<file path="config.mk">
export PLATFORM = asap7
export DESIGN_NAME = sample_rx
export DESIGN_NICKNAME = d
export VERILOG_FILES = /design/src/rtl/dac_pkg.sv /design/src/rtl/sync_edge.sv /design/src/rtl/sample_rx.sv
export SDC_FILE = /design/constraint.sdc
export NUM_CORES = 1
export LEC_CHECK = 0
export ABC_AREA = 1
export ABC_CLOCK_PERIOD_IN_PS = 290
export BUFFER_PORTS_ARGS = -buffer_cell BUFx2_ASAP7_75t_R
export CORE_MARGIN = 2
export CORE_UTILIZATION = 35
export CORNER = TC
export CTS_CLUSTER_SIZE = 28
export DETAILED_ROUTE_END_ITERATION = 8
export PLACE_DENSITY_LB_ADDON = 0.1
export SLEW_MARGIN = 20
export SYNTH_ARGS = -nofsm -noshare
export SYNTH_HDL_FRONTEND = slang
export SYNTH_SLANG_ARGS = --single-unit
</file>
<file path="constraint.sdc">
# times in ps, capacitances in fF
create_clock -name clk_i -period 290 [get_ports clk_i]
set_input_delay 29 -clock clk_i [delete_from_list [all_inputs] [get_ports clk_i]]
set_output_delay 29 -clock clk_i [all_outputs]
set_load 1 [all_outputs]
</file>
<file path="src/rtl/dac_pkg.sv">
// Shared defaults and FSM state type for the serial sample receiver.
package dac_pkg;

    localparam int unsigned BW_DEFAULT          = 16;
    localparam int unsigned SYNC_STAGES_DEFAULT = 2;

    typedef enum logic [1:0] {
        StIdle,
        StShift,
        StDone
    } rx_state_e;

endpackage

</file>
<file path="src/rtl/sync_edge.sv">
// Multi-flop synchroniser for one asynchronous pin, with an optional rising-edge pulse.
module sync_edge #(
    parameter int unsigned STAGES  = 2,
    parameter logic        RST_VAL = 1'b0,
    parameter bit          EDGE_EN = 1'b1
) (
    input  logic clk_i,
    input  logic rst_n,
    input  logic din,
    output logic dout,
    output logic rise
);

    logic [STAGES-1:0] sync_q;

    always_ff @(posedge clk_i or negedge rst_n) begin
        if (!rst_n) begin
            sync_q <= {STAGES{RST_VAL}};
        end else begin
            sync_q <= {sync_q[STAGES-2:0], din};
        end
    end

    assign dout = sync_q[STAGES-1];

    if (EDGE_EN) begin : gen_edge
        logic prev_q;

        always_ff @(posedge clk_i or negedge rst_n) begin
            if (!rst_n) begin
                prev_q <= RST_VAL;
            end else begin
                prev_q <= dout;
            end
        end

        assign rise = dout & ~prev_q;
    end else begin : gen_no_edge
        assign rise = 1'b0;
    end

endmodule

</file>
<file path="src/rtl/sample_rx.sv">
// Serial sample receiver: deserialises an MSB-first bit stream into held BW-bit signed samples.
// Defining SAMPLE_RX_PARITY_EN adds a trailing even-parity bit to every frame.
module sample_rx
    import dac_pkg::*;
#(
    parameter int unsigned BW          = BW_DEFAULT,
    parameter int unsigned SYNC_STAGES = SYNC_STAGES_DEFAULT
) (
    input  logic                 clk_i,
    input  logic                 rst_n,
    input  logic                 sclk_i,
    input  logic                 cs_n_i,
    input  logic                 sdi_i,
    output logic signed [BW-1:0] sample_o,
    output logic                 valid_o,
    output logic                 err_o
);

`ifdef SAMPLE_RX_PARITY_EN
    localparam int unsigned FRAME_LEN = BW + 1;
`else
    localparam int unsigned FRAME_LEN = BW;
`endif
    localparam int unsigned CW = $clog2(FRAME_LEN + 1);

    logic unused_sclk_lvl;
    logic unused_rise_cs;
    logic unused_rise_sdi;
    logic sclk_rise;
    logic cs_n_s;
    logic sdi_s;

    rx_state_e            state_q, state_d;
    logic [CW-1:0]        cnt_q, cnt_d;
    logic [FRAME_LEN-1:0] shift_q, shift_d;
    logic signed [BW-1:0] sample_q, sample_d;
    logic                 valid_q, valid_d;
    logic                 err_q, err_d;
    logic                 frame_full;

    sync_edge #(
        .STAGES  (SYNC_STAGES),
        .RST_VAL (1'b0),
        .EDGE_EN (1'b1)
    ) u_sync_sclk (
        .clk_i (clk_i),
        .rst_n (rst_n),
        .din   (sclk_i),
        .dout  (unused_sclk_lvl),
        .rise  (sclk_rise)
    );

    sync_edge #(
        .STAGES  (SYNC_STAGES),
        .RST_VAL (1'b1),
        .EDGE_EN (1'b0)
    ) u_sync_cs_n (
        .clk_i (clk_i),
        .rst_n (rst_n),
        .din   (cs_n_i),
        .dout  (cs_n_s),
        .rise  (unused_rise_cs)
    );

    sync_edge #(
        .STAGES  (SYNC_STAGES),
        .RST_VAL (1'b0),
        .EDGE_EN (1'b0)
    ) u_sync_sdi (
        .clk_i (clk_i),
        .rst_n (rst_n),
        .din   (sdi_i),
        .dout  (sdi_s),
        .rise  (unused_rise_sdi)
    );

    assign frame_full = (cnt_q == CW'(FRAME_LEN));

    // Completion has priority over the cs_n abort so a final bit landing with cs_n rising still
    // yields a sample.
    always_comb begin
        state_d  = state_q;
        cnt_d    = cnt_q;
        shift_d  = shift_q;
        sample_d = sample_q;
        valid_d  = 1'b0;
        err_d    = 1'b0;
        unique case (state_q)
            StIdle: begin
                if (!cs_n_s) begin
                    state_d = StShift;
                    cnt_d   = '0;
                    shift_d = '0;
                end
            end
            StShift: begin
                if (frame_full) begin
                    state_d = StDone;
`ifdef SAMPLE_RX_PARITY_EN
                    if (^shift_q) begin
                        err_d = 1'b1;
                    end else begin
                        sample_d = $signed(shift_q[FRAME_LEN-1:1]);
                        valid_d  = 1'b1;
                    end
`else
                    sample_d = $signed(shift_q);
                    valid_d  = 1'b1;
`endif
                end else if (sclk_rise) begin
                    shift_d = {shift_q[FRAME_LEN-2:0], sdi_s};
                    cnt_d   = cnt_q + 1'b1;
                end else if (cs_n_s) begin
                    state_d = StIdle;
                    err_d   = 1'b1;
                end
            end
            StDone: begin
                if (cs_n_s) begin
                    state_d = StIdle;
                end
            end
            default: state_d = StIdle;
        endcase
    end

    always_ff @(posedge clk_i or negedge rst_n) begin
        if (!rst_n) begin
            state_q  <= StIdle;
            cnt_q    <= '0;
            shift_q  <= '0;
            sample_q <= '0;
            valid_q  <= 1'b0;
            err_q    <= 1'b0;
        end else begin
            state_q  <= state_d;
            cnt_q    <= cnt_d;
            shift_q  <= shift_d;
            sample_q <= sample_d;
            valid_q  <= valid_d;
            err_q    <= err_d;
        end
    end

    assign sample_o = sample_q;
    assign valid_o  = valid_q;
    assign err_o    = err_q;

endmodule

</file>
==> results of run 1 <==
-- layer usage --
metal / track usage [%] / part of all wire (%) / vias up
M3: 7.46 / 51 / 64
M2: 7.87 / 39 / 1023
M1: - / - / 706
M6: 0 / 0 / 0
M4: 1.38 / 6.8 / 15
M7: 0 / 0 / -
M5: 1.03 / 2.4 / 0
-- flip-flops by register name, indices dropped and copies added, names as in the netlist --
signal	cells
cnt_q	5
err_o	1
sample_o	16
shift_q	16
state_q	2
u_sync_cs_n.sync_q	2
u_sync_sclk.gen_edge.prev_q	1
u_sync_sclk.sync_q	2
u_sync_sdi.sync_q	2
valid_o	1
-- Yosys cell counts --
cell type    instances
AND2x2               2
OA21x2               2
BUFx6f               2
INVx2                3
AO21x1              18
BUFx2                1
NAND2x2              4
NAND2x1             13
NOR3x1               1
AOI21x1              4
NOR2x1               3
INVx1               28
NAND3x2              1
TIEHIx1              1
NOR2x2               4
OAI21x1             19
DFFASRHQNx1         48
OR3x1                1
INVx3                1
AND3x1               1
OAI22x1             17
INVx6                1
BUFx12f              2
BUFx3                3
AND4x2               1
-- worst reg2reg max path, stage by stage (launching register included) --
cell and delay [ps]:
DFFASRHQNx1 72, INVx3 18, NAND2x2 21, NOR2x2 22
OAI21x1 30, BUFx3 50, OAI22x1 28
-- power groups by stage --
stage	Combinational [mW]	Clock (mW)	Sequential, mW
final	0.0590	0.103	0.136
after global routing	0.0627	0.111	0.137
after CTS	0.0593	0.106	0.136
after detailed placement	0.0570	0	0.141
after global placement	0.0569	0	0.141
after floorplan	0.0470	0	0.141
-- cell type report --
class | count | area, um^2 | area share, %
Sequential cell | 48 | 18.2 | 47.6
Clock buffer | 7 | 0.714 | 1.87
Tie cell | 48 | 2.10 | 5.49
Multi-Input combinational cell | 91 | 10.4 | 27.3
Timing Repair Buffer | 40 | 3.15 | 8.24
Tap cell | 68 | 1.98 | 5.19
Inverter | 33 | 1.59 | 4.16
Clock inverter | 1 | 0.0729 | 0.191
-- final timing paths --
check	end	slack (ps)	cells past startpoint
min reg2reg	u_sync_sdi.sync_q[1]	44	1
max in group asynchronous	sample_o[2]	208	3
min	shift_q[12]	3	2
min in group clk_i	u_sync_cs_n.sync_q[0]	15	4
max	shift_q[1]	27	6
max reg2reg	shift_q[1]	27	6
-- logic make-up (layout without fill, tap and decap cells) --
| family | count (synthesis) | count (layout) | share of synthesized area [%] |
|---|---|---|---|
| flip-flops | 48 | 48 | 57.9 |
| buffers and inverters | 41 | 81 | 8.73 |
| AO/OA/AOI/OAI | 60 | 60 | 22.1 |
| other | 1 | 48 | 0.139 |
| AND/OR/NAND/NOR | 31 | 31 | 11.1 |
-- stage by stage --
step	hold WS, ps	power [mW]	instances	area [um^2]	util [%]
2_1_floorplan	2.33	0.188	228	33.5	-
3_3_place_gp	34.5	0.198	318	36.7	42.6
3_5_place_dp	34.5	0.198	318	36.7	42.6
4_1_cts	2.97	0.302	336	38.2	44.3
5_1_grt	2.72	0.310	336	38.2	44.3
6_report	2.69	0.299	336	38.2	44.3
-- what timing repair did --
item / 4_1_cts / 5_1_grt
resized for setup: 0 / 0
hold endpoints to repair: 27 / 0
setup buffers: 0 / 0
hold buffers: 10 / 0
==> out/results.ini, run 1 <==
[yosys]
ys_seq_area_share_pct = 57.9
avgSynthCellArea_um2 = 0.174
synth_top_cell_by_area = DFFASRHQNx1
ys_warn_count = 1
synthCells = 181
synth.distinct_cells = 25
ys_ff_latch = 48
yosys.area.top_type_share_pct = 57.9
synthTopCellsByArea = DFFASRHQNx1, OAI22x1, OAI21x1, AO21x1, INVx1
syn_area_um2 = 31.4

[placed_design]
dp_hpwl_um = 363
port_buffers = 22
gp_congestion = 0.524
pre_cts_slack_ps = 34.5

[sta]
worst_slew_pin_slew_ps = 136
period_needed_ps = 263
clock_skew_ps = 6.57
rsz0062_at_grt = false
finalSetupViolCount = 0
setup-tns-final_ps = 0
maxSlewViolCount = 0
fmax_ghz = 3.80
fin_crit_sh_pct = 90.7
hold_viol = 0
slew_headroom_pct = 57.5
layout_setup_ws_ps = 27.0

[power_and_ir_drop]
seq_power_share_pct = 45.7
power.net_switching_uw = 109
powerDensity_mw_per_mm2 = 7810
clockPowerShare_pct = 34.6
vdd_drop_max_mv = 1.88
p_sw_share_pct = 36.4
power.internal_uw = 190
p_comb_share_pct = 19.7
p_leak_nw = 24.5

[finish]
mostFrequentLayoutCells = DFFASRHQNx1, TIEHIx1, BUFx2
n_antenna_cell = 0
fillers = 460
drive_above_1_share_pct = 25.0
layout.nets = 272
synthToLayoutAreaGrowth_pct = 21.7

[detailed_routing]
vias_per_cell = 5.38
wl_per_cell_um = 1.49
ant_nets = 0
route.m4.wl_um = 34
vias = 1808
drc = 0
firstDrtPassIters = 2
wl_m3_um = 256
m2_length_um = 197
wl_um = 501
drt_iter0_markers = 42

[clock_tree]
clkTransAtPathRegs_ps = 42
clock-root-buffer = BUFx2
numCtsBuffers = 5
insertion_delay_ps = 56
htree_num_levels = 2
cts_tree = built
cts_sinks = 48
clock_path_buffers = 2

[worst_setup_path]
cpLargestDelayFamily = flip-flops
cp.required_ps = 325
critPathBufInv = 2
r2r_start = state_q[0]
start_kind = register
critical_path_arrival_ps = 298
crit_chain = INVx3 > NAND2x2 > NOR2x2 > OAI21x1 > BUFx3 > OAI22x1
slowest_stage = DFFASRHQNx1
crit_start = state_q[0]
path_max_fanout = 16
cp-end-kind = register
cpPeakStageDelay_ps = 72
path_class = reg2reg

[global_route]
grt-ovfl-total = 0
grt_max_degree = 28
grt_pass1_wl_um = 868
grt_pass1_vias = 1776
grtUsageTotal_pct = 3.64

[floorplanning]
row_count = 34
core_um2 = 86.3
die_w_um = 13.5
die_area_um2 = 181
start_util_pct = 36.4
ios = 23
dieHeight_um = 13.5

[hold_path]
min_path_type = in2async

[outcome]
status = finished, final reports clean

[flow_run]
maxCapViolCount = 0

(Power assumes the default switching activity.)
==> run 2: changes to the inputs <==
- SETUP_SLACK_MARGIN: not set -> 30.0
==> out/results.ini, run 2 (synthesis results as in run 1) <==
[floorplanning]
core_um2 = 86.3
row_count = 34
ios = 23
dieHeight_um = 13.5
start_util_pct = 36.4
die_area_um2 = 181
die_w_um = 13.5

[detailed_routing]
wl_um = 504
ant_nets = 0
firstDrtPassIters = 3
vias_per_cell = 5.39
vias = 1839
drc = 0
wl_per_cell_um = 1.48
drt_iter0_markers = 42

[worst_setup_path]
slowest_stage = DFFASRHQNx1
cp-end-kind = register
rr_worst_depth = 6
cpPeakStageDelay_ps = 72
r2r-end = shift_q[12]
crit_chain = INVx3 > NAND2x2 > NOR2x2 > OAI21x1 > BUFx6f > OAI22x1
path_class = reg2reg
path_max_fanout = 16
critPathBufInv = 2
critical_path_arrival_ps = 286
cpLargestDelayFamily = flip-flops
r2r_start = state_q[0]
reg2reg_slack_ps = 41
start_kind = register
cp.required_ps = 327

[flow_run]
maxCapViolCount = 0

[global_route]
grt_pass1_wl_um = 868
grt_pass1_vias = 1776
grt-ovfl-total = 0
grt_max_degree = 28
grtUsageTotal_pct = 3.64

[finish]
n_antenna_cell = 0
layout.nets = 277
mostFrequentLayoutCells = DFFASRHQNx1, TIEHIx1, BUFx2
fillers = 463
synthToLayoutAreaGrowth_pct = 23.3
drive_above_1_share_pct = 26.4

[power_and_ir_drop]
powerDensity_mw_per_mm2 = 7830
p_leak_nw = 25.4
vdd_drop_max_mv = 1.98
p_total_uw = 303

[clock_tree]
clock-root-buffer = BUFx2
cts_sinks = 48
htree_num_levels = 2
numCtsBuffers = 5
cts_tree = built
insertion_delay_ps = 56
clkTransAtPathRegs_ps = 42
clock_path_buffers = 2

[sta]
hold_viol = 0
fmax_ghz = 4.01
finalSetupViolCount = 0
slew_headroom_pct = 57.2
clock_skew_ps = 6.56
rsz0062_at_grt = false
fin_crit_sh_pct = 85.9
period_needed_ps = 249
setup-tns-final_ps = 0
maxSlewViolCount = 0
worst_slew_pin_slew_ps = 137

[placed_design]
gp_congestion = 0.524
port_buffers = 22
dp_hpwl_um = 363

[hold_path]
min_path_type = in2async

[outcome]
status = finished, final reports clean

run 2: area by class of cell:
class / count / area [um^2] / area share (%)
clock inverters: 1 / 0.0729 / 0.188
inverters: 33 / 1.59 / 4.10
multi-input cells: 91 / 10.4 / 26.9
flip-flops and latches: 48 / 18.2 / 47.0
repair buffers: 45 / 3.65 / 9.41
well taps: 68 / 1.98 / 5.12
tie cells: 48 / 2.10 / 5.42
clock buffers: 7 / 0.714 / 1.84
run 2: worst max path at each step:
stage / startpoint / end / slack [ps] / cells past startpoint
CTS: cnt_q[4] / shift_q[12] / 31 / 6
global placement: state_q[0] / shift_q[4] / 34 / 6
global route: state_q[1] / shift_q[11] / 33 / 6
floorplan: cnt_q[0] / sample_o[14] / 48 / 5
finish: state_q[0] / shift_q[12] / 41 / 6
detailed placement: state_q[0] / shift_q[11] / 35 / 6
run 2: where the power goes:
group | total [mW] | internal, mW | switching [mW] | leakage, nW
registers | 0.136 | 0.127 | 0.00875 | 7.15
clock network | 0.103 | 0.0422 | 0.0612 | 0.895
logic | 0.0641 | 0.0243 | 0.0397 | 17.3
total | 0.303 | 0.194 | 0.110 | 25.4
run 2: layer usage:
metal | vias up | wire length (um) | track usage, %
M1 | 716 | - | -
M2 | 1045 | 196 | 7.87
M3 | 63 | 260 | 7.46
M4 | 15 | 35 | 1.38
M5 | 0 | 12 | 1.03
M6 | 0 | 0 | 0
M7 | - | 0 | 0
run 2: worst register-to-register path, stage delays in order, from the launching register on:
cell and delay [ps]:
DFFASRHQNx1 72, INVx3 18, NAND2x2 21, NOR2x2 22
OAI21x1 32, BUFx6f 40, OAI22x1 24
run 2: stage by stage:
step | util [%] | setup WS, ps | cells | hold WS [ps] | area [um^2]
2_1_floorplan | - | 47.6 | 228 | 2.33 | 33.5
3_3_place_gp | 42.6 | 34.3 | 318 | 34.5 | 36.7
3_5_place_dp | 42.6 | 34.5 | 318 | 34.5 | 36.7
4_1_cts | 44.4 | 30.7 | 336 | 2.97 | 38.3
5_1_grt | 44.9 | 32.5 | 341 | 2.72 | 38.7
6_report | 44.9 | 40.9 | 341 | 2.13 | 38.7
run 2: what timing repair did:
| item | 4_1_cts | 5_1_grt |
|---|---|---|
| setup buffers | 0 | 5 |
| setup endpoints to repair | 16 | 25 |
| hold buffers | 10 | 0 |
| endpoints found under the hold margin | 27 | 0 |
| gates resized for setup | 1 | 2 |
| pin swaps | 0 | 0 |
| cloned | 0 | 0 |
==> run 3: changes to the inputs <==
- ABC_AREA: 1 -> not set
==> out/results.ini, run 3 <==
[finish]
synthToLayoutAreaGrowth_pct = 24.3
n_antenna_cell = 0
multi_input_area_um2 = 10.8
mostFrequentLayoutCells = DFFASRHQNx1, TIEHIx1, BUFx2
register_area_um2 = 18.2
fillers = 484
drive_above_1_share_pct = 30.2
layout.nets = 279
finalInstanceArea_um2 = 39.1
finalNonFillerCells = 343
fin_util_pct = 45.4

[outcome]
status = finished, final reports clean

[clock_tree]
cts_resized = 0
insertion_delay_ps = 57
htree_num_levels = 2
clkTransAtPathRegs_ps = 40
cts_sinks = 48
cts_tree = built
numCtsBuffers = 5
clock-root-buffer = BUFx2
clock_path_buffers = 2

[placed_design]
placed_cells = 319
gp_congestion = 0.516
post_dp_cell_area_um2 = 36.9
dp_hpwl_um = 355
port_buffers = 22

[sta]
clock_skew_ps = 6.76
fmax_ghz = 4.08
slew_headroom_pct = 50.5
rsz0062_at_grt = false
period_needed_ps = 245
maxSlewViolCount = 0
fin_crit_sh_pct = 84.5
finalSetupViolCount = 0
hold_viol = 0
worst_slew_pin_slew_ps = 158
setup-tns-final_ps = 0

[global_route]
grt_pass1_wl_um = 878
grtUsageTotal_pct = 3.66
grt_max_degree = 34
grt-ovfl-total = 0
grt_pass1_vias = 1868

[detailed_routing]
m2_length_um = 215
drc = 0
highest_layer = M5
route.m4.wl_um = 24
drt_iter0_markers = 34
wl_m3_um = 260
vias_per_cell = 5.66
vias = 1941
ant_nets = 0
wl_per_cell_um = 1.50
firstDrtPassIters = 2
wl_um = 513

[worst_setup_path]
path_max_fanout = 8
cp.required_ps = 329
cp-end-kind = register
critical_path_arrival_ps = 285
rr_worst_depth = 5
path_class = reg2reg
start_kind = register

[yosys]
ys_ff_latch = 48
synth_top_cell_by_area = DFFASRHQNx1
ys_warn_count = 1
synth.most_common_cell = DFFASRHQNx1
async_reset_ff_share_pct = 100
yosys-top-cells-count = DFFASRHQNx1, AOI21x1, INVx1
syn_area_um2 = 31.5
avgSynthCellArea_um2 = 0.172
yosys_most_used_dff = DFFASRHQNx1
ys_seq_area_share_pct = 57.8
synth.distinct_cells = 26
synthCells = 183
yosys.area.top_type_share_pct = 57.8
synthTopCellsByArea = DFFASRHQNx1, AOI21x1, OA22x2, AND3x1, INVx1

[power_and_ir_drop]
powerDensity_mw_per_mm2 = 8100
vdd_drop_max_mv = 1.91
p_leak_nw = 26.3

[floorplanning]
die_area_um2 = 182
die_w_um = 13.5
ios = 23
dieHeight_um = 13.5
start_util_pct = 36.5
row_count = 34
core_um2 = 86.3

[hold_path]
min_path_type = in2async

[flow_run]
maxCapViolCount = 0

[run 3: cell count changes after synthesis, sizes merged, moves of 6 or more]
| cell | delta |
|---|---|
| AOI21 | +30 |
| NOR2 | -6 |
| OA22 | +17 |
| OAI22 | -16 |
| AO21 | -17 |
| OAI21 | -17 |
| NAND2 | -15 |
| AND3 | +19 |
[run 3: metrics by stage]
step,power (mW),setup WS [ps],hold slack (ps)
5_1_grt,0.330,35.6,8.99
6_report,0.317,44.8,8.60
4_1_cts,0.320,30.0,10.7
3_5_place_dp,0.222,29.8,34.6
3_3_place_gp,0.222,32.2,34.5
2_1_floorplan,0.211,49.1,2.33
[run 3: where the power goes]
| group | total, mW | internal (mW) | switching (mW) | leakage, nW |
|---|---|---|---|---|
| sequential | 0.166 | 0.151 | 0.0148 | 7.56 |
| clock | 0.0965 | 0.0342 | 0.0622 | 0.750 |
| combinational | 0.0550 | 0.0264 | 0.0286 | 18.0 |
| total | 0.317 | 0.211 | 0.106 | 26.3 |
[run 3: metal layers]
| metal | vias up | GRT usage [%] |
|---|---|---|
| M1 | 750 | - |
| M2 | 1119 | 7.80 |
| M3 | 55 | 7.57 |
| M4 | 17 | 1.42 |
| M5 | 0 | 1.01 |
| M6 | 0 | 0 |
| M7 | - | 0 |
[run 3: kinds of logic (layout without fill, tap and decap cells)]
group | after synthesis | count (layout) | synth area share, %
AOI/OAI and AO/OA | 60 | 60 | 24.0
xor gates and xnor gates | 1 | 1 | 0.509
buffers and inverters | 42 | 87 | 7.78
DFF | 48 | 48 | 57.8
other | 1 | 48 | 0.139
and+or+nand+nor | 31 | 31 | 9.73
[run 3: timing repair]
| item | 4_1_cts | 5_1_grt |
|---|---|---|
| pin swaps | 2 | 1 |
| gates cloned | 0 | 0 |
| setup buffers | 4 | 2 |
| hold buffers | 10 | 0 |
| hold endpoints to repair | 33 | 0 |
| setup endpoints to repair | 22 | 17 |
[run 3: final cells by class]
cell class	count	share of cell area, %
Sequential cell	48	46.5
Multi-Input combinational cell	92	27.6
Timing Repair Buffer	47	10.1
Tie cell	48	5.37
Tap cell	68	5.07
Inverter	32	3.62
Clock buffer	7	1.57
Clock inverter	1	0.224
[run 3: worst paths after layout]
kind | start | endpoint | slack [ps]
hold reg to reg | u_sync_sdi.sync_q[0] | u_sync_sdi.sync_q[1] | 44
setup / recovery | cnt_q[4] | shift_q[5] | 45
min in group clk_i | sclk_i | u_sync_sclk.sync_q[0] | 14
setup reg to reg | cnt_q[4] | shift_q[5] | 45
hold / removal | rst_n | u_sync_sdi.sync_q[0] | 9
max in group asynchronous | rst_n | shift_q[14] | 196
[run 3: worst max-delay path: stages, from the launching register on]
cell and delay, ps:
DFFASRHQNx1 79, INVx1 18, AND5x2 50, NOR2x2 29, BUFx3 36, AOI21x1 15
